<file path="src/rtl/seg7_mux_driver.sv">
// Multiplexed seven-segment display driver: scans NUM_DIGITS digits over a
// shared segment bus. It supports hex/decimal decode, leading-zero blanking,
// per-digit decimal points and frame-synchronous (tear-free) value update.
module seg7_mux_driver #(
  parameter int unsigned NUM_DIGITS = 4,
  parameter int unsigned CLK_DIV    = 100000,
  parameter bit          ACTIVE_LOW = 1'b1
) (
  input  logic                    clk,
  input  logic                    rst,
  input  logic [4*NUM_DIGITS-1:0] value,
  input  logic [NUM_DIGITS-1:0]   dp_in,
  input  logic                    load,
  input  logic                    hex_mode,
  input  logic                    lz_blank,
  output logic [6:0]              seg,
  output logic                    dp,
  output logic [NUM_DIGITS-1:0]   an,
  output logic                    frame_done
);

  localparam int unsigned VW = 4 * NUM_DIGITS;
  localparam int unsigned PW = (CLK_DIV > 1) ? $clog2(CLK_DIV) : 1;
  localparam int unsigned IW = (NUM_DIGITS > 1) ? $clog2(NUM_DIGITS) : 1;

  logic [PW-1:0]         presc;
  logic [IW-1:0]         idx;
  logic [VW-1:0]         pend_val;
  logic [NUM_DIGITS-1:0] pend_dp;
  logic [VW-1:0]         disp_val;
  logic [NUM_DIGITS-1:0] disp_dp;

  logic                  tick_c;
  logic                  wrap_c;
  logic [3:0]            cur_nib_c;
  logic                  cur_dp_c;
  logic                  cur_lz_c;
  logic                  lz_run_c;
  logic [6:0]            pat_c;
  logic [NUM_DIGITS-1:0] an_pat_c;

  // Active-high segment pattern; nibbles 10..15 go blank outside hex mode.
  function automatic logic [6:0] decode(input logic [3:0] nib, input logic hex);
    logic [6:0] p;
    case (nib)
      4'h0: p = 7'h3F;
      4'h1: p = 7'h06;
      4'h2: p = 7'h5B;
      4'h3: p = 7'h4F;
      4'h4: p = 7'h66;
      4'h5: p = 7'h6D;
      4'h6: p = 7'h7D;
      4'h7: p = 7'h07;
      4'h8: p = 7'h7F;
      4'h9: p = 7'h6F;
      4'hA: p = 7'h77;
      4'hB: p = 7'h7C;
      4'hC: p = 7'h39;
      4'hD: p = 7'h5E;
      4'hE: p = 7'h79;
      default: p = 7'h71;
    endcase
    if (!hex && (nib > 4'd9)) p = 7'h00;
    return p;
  endfunction

  assign tick_c = (presc == PW'(CLK_DIV - 1));
  assign wrap_c = tick_c && (idx == IW'(NUM_DIGITS - 1));

  // Select the active digit and work out whether it is a leading zero.
  // The scan goes from the most significant digit down, so lz_run stays set
  // only while every nibble seen so far is zero.
  always_comb begin
    cur_nib_c = 4'h0;
    cur_dp_c  = 1'b0;
    cur_lz_c  = 1'b0;
    lz_run_c  = 1'b1;
    an_pat_c  = '0;
    for (int k = int'(NUM_DIGITS) - 1; k >= 0; k--) begin
      lz_run_c = lz_run_c && (disp_val[4*k +: 4] == 4'h0);
      an_pat_c[k] = (idx == IW'(k));
      if (idx == IW'(k)) begin
        cur_nib_c = disp_val[4*k +: 4];
        cur_dp_c  = disp_dp[k];
        cur_lz_c  = lz_run_c && (k != 0);
      end
    end
    pat_c = decode(cur_nib_c, hex_mode);
    if (lz_blank && cur_lz_c) pat_c = 7'h00;
  end

  // Refresh prescaler and digit scan counter.
  always_ff @(posedge clk) begin
    if (rst) begin
      presc <= '0;
      idx   <= '0;
    end else if (tick_c) begin
      presc <= '0;
      idx   <= wrap_c ? '0 : idx + IW'(1);
    end else begin
      presc <= presc + PW'(1);
    end
  end

  // Pending buffer captures on load. The display buffer changes only at a
  // wrap, and a load on the wrap cycle itself goes straight to the display.
  always_ff @(posedge clk) begin
    if (rst) begin
      pend_val <= '0;
      pend_dp  <= '0;
      disp_val <= '0;
      disp_dp  <= '0;
    end else begin
      if (load) begin
        pend_val <= value;
        pend_dp  <= dp_in;
      end
      if (wrap_c) begin
        disp_val <= load ? value : pend_val;
        disp_dp  <= load ? dp_in : pend_dp;
      end
    end
  end

  // Registered pin drivers, with polarity applied here.
  always_ff @(posedge clk) begin
    if (rst) begin
      seg        <= {7{ACTIVE_LOW}};
      dp         <= ACTIVE_LOW;
      an         <= {NUM_DIGITS{ACTIVE_LOW}};
      frame_done <= 1'b0;
    end else begin
      seg        <= pat_c ^ {7{ACTIVE_LOW}};
      dp         <= cur_dp_c ^ ACTIVE_LOW;
      an         <= an_pat_c ^ {NUM_DIGITS{ACTIVE_LOW}};
      frame_done <= wrap_c;
    end
  end

endmodule
</file>
<file path="config.mk">
export PLATFORM = asap7
export DESIGN_NAME = seg7_mux_driver
export DESIGN_NICKNAME = d
export VERILOG_FILES = /design/src/rtl/seg7_mux_driver.sv
export SDC_FILE = /design/constraint.sdc
export NUM_CORES = 1
export LEC_CHECK = 0
export BUFFER_PORTS_ARGS = -buffer_cell BUFx2_ASAP7_75t_R
export CAP_MARGIN = 25
export CORE_MARGIN = 1
export CORE_UTILIZATION = 27
export CORNER = BC
export CTS_CLUSTER_SIZE = 25
export DETAILED_ROUTE_END_ITERATION = 10
export MAX_ROUTING_LAYER = M5
export PLACE_DENSITY = 0.56
export SETUP_SLACK_MARGIN = 50.0
export SLEW_MARGIN = 20
export SYNTH_ARGS = -nofsm -noshare
export SYNTH_HDL_FRONTEND = slang
export SYNTH_SLANG_ARGS = --single-unit
</file>
<file path="constraint.sdc">
# times in ps, capacitances in fF
create_clock -name clk -period 670 [get_ports clk]
set_input_delay 134 -clock clk [delete_from_list [all_inputs] [get_ports clk]]
set_output_delay 134 -clock clk [all_outputs]
set_load 1 [all_outputs]
</file>
**Word-level counts from Yosys, hierarchy flattened**

Memories as Yosys holds them, arrays and structs flattened.
Index checks and enable logic that the tools add are counted.

- Flip-flop bits (word level): 72
- ROM bits: 112
- Input bits: 25
- Output and inout port bits: 13
- Word-level logic and storage cells: 49
- Memories kept: 1

- Add/subtract/negate cells: 2
- $lt $le $gt $ge: 1
- Eq/ne operators: 4
- Muxes and demuxes: 17
- Bitwise gates (word level): 3
- Reductions and logical operators: 11

Memories:

| name | words | width | read ports | clocked after memory_dff | write ports | RTL line | source |
|---|---|---|---|---|---|---|---|
| (no name shown) | 16 | 7 | 1 | 0 | 0 | 45 | `case (nib)` |

Operator list:

| cell | count |
|---|---|
| $mux 4 | 5 |
| $add 17x1->17 const B | 1 |
| $eq 17x17->1 const B | 1 |
| $mux 16 | 1 |
| $mux 7 | 2 |
| $logic_not 4->1 | 3 |
| $mux 1 | 8 |
| $not 7->7 | 1 |
| $logic_and 1x1->1 | 5 |
| $eq 2x2->1 const B | 2 |
| $gt 4x4->1 const B | 1 |
| $not 4->4 | 1 |
| $add 2x1->2 const B | 1 |
| $eq 2x1->1 const B | 1 |
| $logic_not 2->1 | 1 |
| $mux 2 | 1 |
| $reduce_or 2->1 | 1 |
| $logic_not 1->1 | 1 |
| $not 1->1 | 1 |

**Longest topological paths before layout**

Gate-level depths: netlist of the first run.

- Depth in word-level cells: 10
- Depth in mapped cells: 8
- Mapped depth without buffers: 5

**Least setup slack after synthesis of the first run**

Ideal clock, no wire load.

- Kind: input to register
- Start point: in rst
- End point: reg disp_val[10]
- Setup time: 14.8 ps
- Data arrival time: 260.8 ps
- Data required time: 655.2 ps
- Setup slack: 394.4 ps
- Stages: 6
- Buffers on the path: 3
- Cell sequence: BUFx2 -> INVx1 -> BUFx2 -> BUFx2 -> AOI21x1 -> AOI21x1

RTL lines:

| item | RTL line | source |
|---|---|---|
| start: declaration | 10 | `input logic rst,` |
| end signal: assignment | 119 | `disp_val <= load ? value : pend_val;` |
| end: declaration | 30 | `logic [VW-1:0] disp_val;` |

==> results.yml, run 1 <==
timing:
  rsz0062_at_grt: "no"
  fmax_mhz: 3160
  fin_tns_setup_ps: 0
  skew_ps: 3.09
  period_share: 0.473
  drv_slew: 0
  setup_viol: 0
  relSlewSlack: 0.345
  worst_slew_pin_slew_ps: 209
  period_needed_ps: 317
  hold_viol: 0
floorplanning:
  die_y_um: 15.8
  dieArea_um2: 251
  die_w_um: 15.8
  initial_core_util: 0.278
  ios: 38
  num_rows: 50
  core-area_um2: 186
layout:
  finalInstanceArea_um2: 56.1
  antenna_cells: 0
  fin_cells: 481
  area_growth_pct: 8.64
  num-fill-cells: 858
  drive_gt1_frac: 0.352
  finalNetCount: 402
drt:
  drt_iter0_drc: 76
  wl_per_cell_um: 1.83
  ant_nets: 0
  routed_wl_um: 878
  drc: 0
  num_vias: 3065
  viasPerCell: 6.37
  firstDrtPassIters: 3
grt:
  grt_max_degree: 38
  grt_pass1_wl_um: 1420
  grt_pass1_vias: 2891
  gr-total-overflow: 0
  grt_usage: 0.0582
yosys:
  yosys.area.top_type: "DFFHQNx1"
  synth_area_um2: 51.6
  synth-seq-cells: 72
  synth-seq-area-share: 0.407
  syn_inst: 365
  synth.area.top_cells: "DFFHQNx1 41%, AOI21x1 8.4%, NAND2x1 6.1%"
  synth_common_cells: "72 x DFFHQNx1, 37 x AOI21x1, 36 x NAND2x1"
  synth.top_cell.area_share: 0.407
  avgSynthCellArea_um2: 0.141
  yosys_warnings: 1
  synth.distinct_cells: 31
  syn_nets: 390
  synth_flop_cell: "DFFHQNx1"
  synthArstFlopShare: 0
  yosys.cell_count.top_type: "DFFHQNx1"
power_and_ir_drop:
  power.density_nw_per_um2: 5500
  vdd_drop_max_mv: 1.14
  p_leak_nw: 33.4
critical_path:
  cp_slowest_stage_delay_ps: 87
  regToRegEndpoint: "seg[1]$_SDFF_PP1_"
  reg2reg_from: "idx[0]$_SDFFE_PP0P_"
  crit_buf_inv: 3
  path_depth: 6
  crit_start: "rst"
  cp_cell_sequence: "BUFx2 -> INVx1 -> BUFx3 -> OA211x2 -> AOI21x1 -> AOI21x1"
  cp_max_fo: 30
  r2r_slack_ps: 369
  critPathCaptureType: "register"
  r2r_cells: 5
  required_ps: 703
  crit_path_start_kind: "input port"
  cpMostUsedCell: "AOI21x1"
  arrival_ps: 350
  path_delay_family: "buffers and inverters"
  crit_type: "input port to register"
  slowest_stage: "INVx1"
  critical_path.endpoint: "disp_val[0]$_SDFFE_PP0P_"
clock_network:
  path_clk_slew_ps: 17
  clk_latency_ps: 48
  clk_path_buf_depth: 2
  htreeDepth: 3
  cts_sinks: 72
  cts_buffers: 9
  cts_tree: "built"
  postCtsSetupRepairBufs: 0
  root_buffer: "BUFx4"
  cts_repair_resize_count: 0
  ctsHoldBuffers: 0
place:
  dp.cells: 464
  placed_cell_area_um2: 53.9
  gp_congestion: 0.535
  numPortBuffers: 37
  dp_hpwl_um: 653
min_path:
  worstHoldPathType: "register to register"
outcome:
  status: "completed"
flow_run:
  drv_cap: 0
cells in the final DEF (no fill, tap or decap), types with 5 or more instances in the layout:
| master | Yosys | final |
|---|---|---|
| DFFHQNx1 | 72 | 72 |
| AOI21x1 | 37 | 37 |
| BUFx2 | 32 | 37 |
| NAND2x1 | 36 | 36 |
| OA211x2 | 27 | 27 |
| INVx1 | 22 | 22 |
| AND3x1 | 18 | 18 |
| AND2x2 | 17 | 17 |
| OR3x1 | 14 | 14 |
| OR2x2 | 11 | 11 |
| BUFx4 | 0 | 9 |
| OR4x1 | 8 | 8 |
| AO211x2 | 8 | 8 |
| AOI211x1 | 8 | 8 |
| OAI21x1 | 7 | 7 |
| AO21x1 | 5 | 5 |
flip-flops by register name (all words and copies together) (netlist names):
signal      count
seg             7
dp              1
disp_val       16
disp_dp         4
frame_done      1
pend_val       16
presc          17
an              4
pend_dp         4
idx             2
how the worst min path moves through the flow:
stage / startpoint / endpoint / slack (ps) / cells after the start
2_1_floorplan: disp_dp[0]$_SDFFE_PP0P_ / disp_dp[0]$_SDFFE_PP0P_ / 34 / 1
3_3_place_gp: disp_dp[0]$_SDFFE_PP0P_ / disp_dp[0]$_SDFFE_PP0P_ / 35 / 1
3_5_place_dp: disp_dp[1]$_SDFFE_PP0P_ / disp_dp[1]$_SDFFE_PP0P_ / 35 / 1
4_1_cts: disp_dp[1]$_SDFFE_PP0P_ / disp_dp[1]$_SDFFE_PP0P_ / 35 / 1
5_1_grt: disp_dp[1]$_SDFFE_PP0P_ / disp_dp[1]$_SDFFE_PP0P_ / 37 / 1
6_report: disp_dp[1]$_SDFFE_PP0P_ / disp_dp[1]$_SDFFE_PP0P_ / 35 / 1
stage by stage:
step	worst slack [ps]	hold WS, ps	util	power, mW
finish	353	35.1	0.302	0.309
global route	347	36.9	0.302	0.316
CTS	359	35.2	0.299	0.310
detailed placement	307	35.0	0.290	0.198
global placement	307	34.6	0.290	0.198
floorplan	394	33.6	-	0.195
cells by family after synthesis:
kind of cell / Yosys count / share of synthesized area
flip-flops: 72 / 0.407
AND/OR/NAND/NOR: 115 / 0.200
XOR/XNOR: 6 / 0.0186
buffers and inverters: 62 / 0.0864
AO/OA/AOI/OAI: 110 / 0.288
final cells by class:
cell class              count  area (um2)  area share
clock inverters             4       0.321     0.00572
repair buffers             41        3.34      0.0595
clock buffers              11        1.39      0.0247
multi-input cells         231        26.2       0.467
well taps                 100        2.92      0.0520
flip-flops and latches     72        21.0       0.374
inverters                  22       0.962      0.0172
routing by layer:
metal  wire [um]  GRT usage
M5            26     0.0183
M6             0          -
M7             0          -
M4            56     0.0165
M3           367     0.0722
M2           428      0.114
where the power goes:
part	internal, mW	total (mW)	switching, mW
clock	0.0556	0.116	0.0602
sequential	0.165	0.168	0.00233
combinational	0.0126	0.0252	0.0125
Note: power is estimated with default switching activity, not from simulation.
==> inputs of run 2 (changes only) <==
--- a/config.mk
+++ b/config.mk
@@ -13,7 +13,7 @@
 export CTS_CLUSTER_SIZE = 25
 export DETAILED_ROUTE_END_ITERATION = 10
 export MAX_ROUTING_LAYER = M5
-export PLACE_DENSITY = 0.56
+export PLACE_DENSITY = 0.57
 export SETUP_SLACK_MARGIN = 50.0
 export SLEW_MARGIN = 20
 export SYNTH_ARGS = -nofsm -noshare
==> constraint.sdc (replaced) <==
# times in ps, capacitances in fF
create_clock -name clk -period 270 [get_ports clk]
set_input_delay 54 -clock clk [delete_from_list [all_inputs] [get_ports clk]]
set_output_delay 54 -clock clk [all_outputs]
set_load 1 [all_outputs]
==> run 2 against run 1 <==
  * Routed wire length rose by 1.0%
  * Largest cell class unchanged
  * Clock skew rose by 0.71 ps
  * Clock power rose to 2.6 times the previous value
  * Register-to-register slack got worse by 320 ps
  * Clock-buffer cell count fell by 1
  * Die area did not move
  * First-iteration DRC count rose by 51%
  * Non-clock buffer count rose by 11
  * Global-route usage rose by 0.14 points
==> results.yml, run 2 (same netlist as run 1, synthesis figures left out) <==
floorplanning:
  ios: 38
  dieArea_um2: 251
  core-area_um2: 186
  initial_core_util: 0.278
  die_y_um: 15.8
  die_w_um: 15.8
  num_rows: 50
clock_network:
  cts_tree: "built"
  cts_buffers: 9
  htreeDepth: 3
  cts_sinks: 72
  clk_path_buf_depth: 2
  clk_latency_ps: 49
  root_buffer: "BUFx4"
  path_clk_slew_ps: 20
  ctsHoldBuffers: 0
power_and_ir_drop:
  vdd_drop_max_mv: 3.05
  power.density_nw_per_um2: 13700
  p_leak_nw: 35.3
outcome:
  status: "completed"
critical_path:
  arrival_ps: 263
  crit_type: "register to register"
  required_ps: 317
  critPathCaptureType: "register"
  crit_path_start_kind: "register"
  cp_max_fo: 24
  r2r_slack_ps: 53
timing:
  period_share: 0.803
  setup_viol: 0
  fmax_mhz: 4610
  skew_ps: 3.80
  hold_viol: 0
  relSlewSlack: 0.727
  worst_slew_pin_slew_ps: 87.3
  drv_slew: 0
  fin_tns_setup_ps: 0
  period_needed_ps: 217
  rsz0062_at_grt: "no"
place:
  gp_congestion: 0.572
  numPortBuffers: 37
  dp_hpwl_um: 656
layout:
  num-fill-cells: 822
  antenna_cells: 0
  largest_reg_flops: 17
  final_util: 0.307
  top_register: "presc"
  most-common-layout-cells: "72 x DFFHQNx1, 37 x AOI21x1, 37 x BUFx2, 36 x NAND2x1, 27 x OA211x2"
  drive_gt1_frac: 0.372
  area_growth_pct: 10.6
  layout_commonest_cell: "DFFHQNx1"
  multiInputGateArea_um2: 26.2
  finalNetCount: 413
  reg.largest.list: "presc: 17 flops, disp_val: 16 flops, pend_val: 16 flops"
  regArea_um2: 21.0
drt:
  wl_m4_um: 60
  viasPerCell: 6.47
  wl_per_cell_um: 1.80
  num_vias: 3185
  routedLengthm2_um: 425
  drc: 0
  firstDrtPassIters: 3
  drt_iter0_drc: 115
  route.m3.wl_um: 375
  routed_wl_um: 887
  ant_nets: 0
grt:
  grt_max_degree: 37
  grt_pass1_wl_um: 1450
  gr-total-overflow: 0
  grt_pass1_vias: 2956
  grt_usage: 0.0595
min_path:
  worstHoldPathType: "input port to register"
flow_run:
  drv_cap: 0
[run 2: cell types whose count changed in the layout (fill, tap and decap cells not counted), sizes merged]
cell  change
BUF      +10
INV       +1
[run 2: final cells by class]
type | count | share of cell area
clock buffers | 10 | 0.0237
clock inverters | 5 | 0.00817
inverters | 22 | 0.0168
multi-input cells | 231 | 0.459
flip-flops and latches | 72 | 0.367
well taps | 100 | 0.0510
repair buffers | 52 | 0.0743
[run 2: through the flow]
step	instances	worst slack, ps	area (um2)	hold slack, ps	power [mW]
after floorplan	365	47.2	51.6	33.6	0.484
after global placement	470	35.5	54.6	35.1	0.491
after detailed placement	470	29.9	54.6	35.3	0.491
after CTS	491	56.6	57.1	24.2	0.786
after global routing	492	50.1	57.1	21.7	0.802
final	492	53.2	57.1	24.9	0.780
[run 2: worst paths after layout]
check,startpoint,to,cells past startpoint
max,presc[4]$_SDFF_PP0_,disp_val[7]$_SDFFE_PP0P_,6
min,value[8],pend_val[8]$_SDFF_PP0_,2
max reg2reg,presc[4]$_SDFF_PP0_,disp_val[7]$_SDFFE_PP0P_,6
min reg2reg,disp_dp[0]$_SDFFE_PP0P_,disp_dp[0]$_SDFFE_PP0P_,1
[run 2: worst max-delay path, cell delays in order (launching register included)]
cell	delay, ps
DFFHQNx1	43
OR5x2	47
OR3x1	27
OR5x1	42
BUFx10	26
AOI21x1	15
AOI21x1	8
[run 2: report_power, final]
| group | total, mW | switching, mW | internal, mW |
|---|---|---|---|
| Clock | 0.303 | 0.161 | 0.142 |
| Sequential | 0.414 | 0.00467 | 0.410 |
| Combinational | 0.0633 | 0.0327 | 0.0306 |
| Total | 0.780 | 0.198 | 0.582 |
[run 2: per-layer routing]
metal,GRT usage,part of all wire
M2,0.114,0.48
M3,0.0755,0.42
M4,0.0188,0.068
M5,0.0178,0.029
M6,-,0
M7,-,0
[run 2: timing repair]
action | CTS | global route
setup endpoints to repair | 20 | 6
cloned | 0 | 0
gates resized for setup | 2 | 0
pin swaps | 3 | 0
setup buffers | 6 | 1
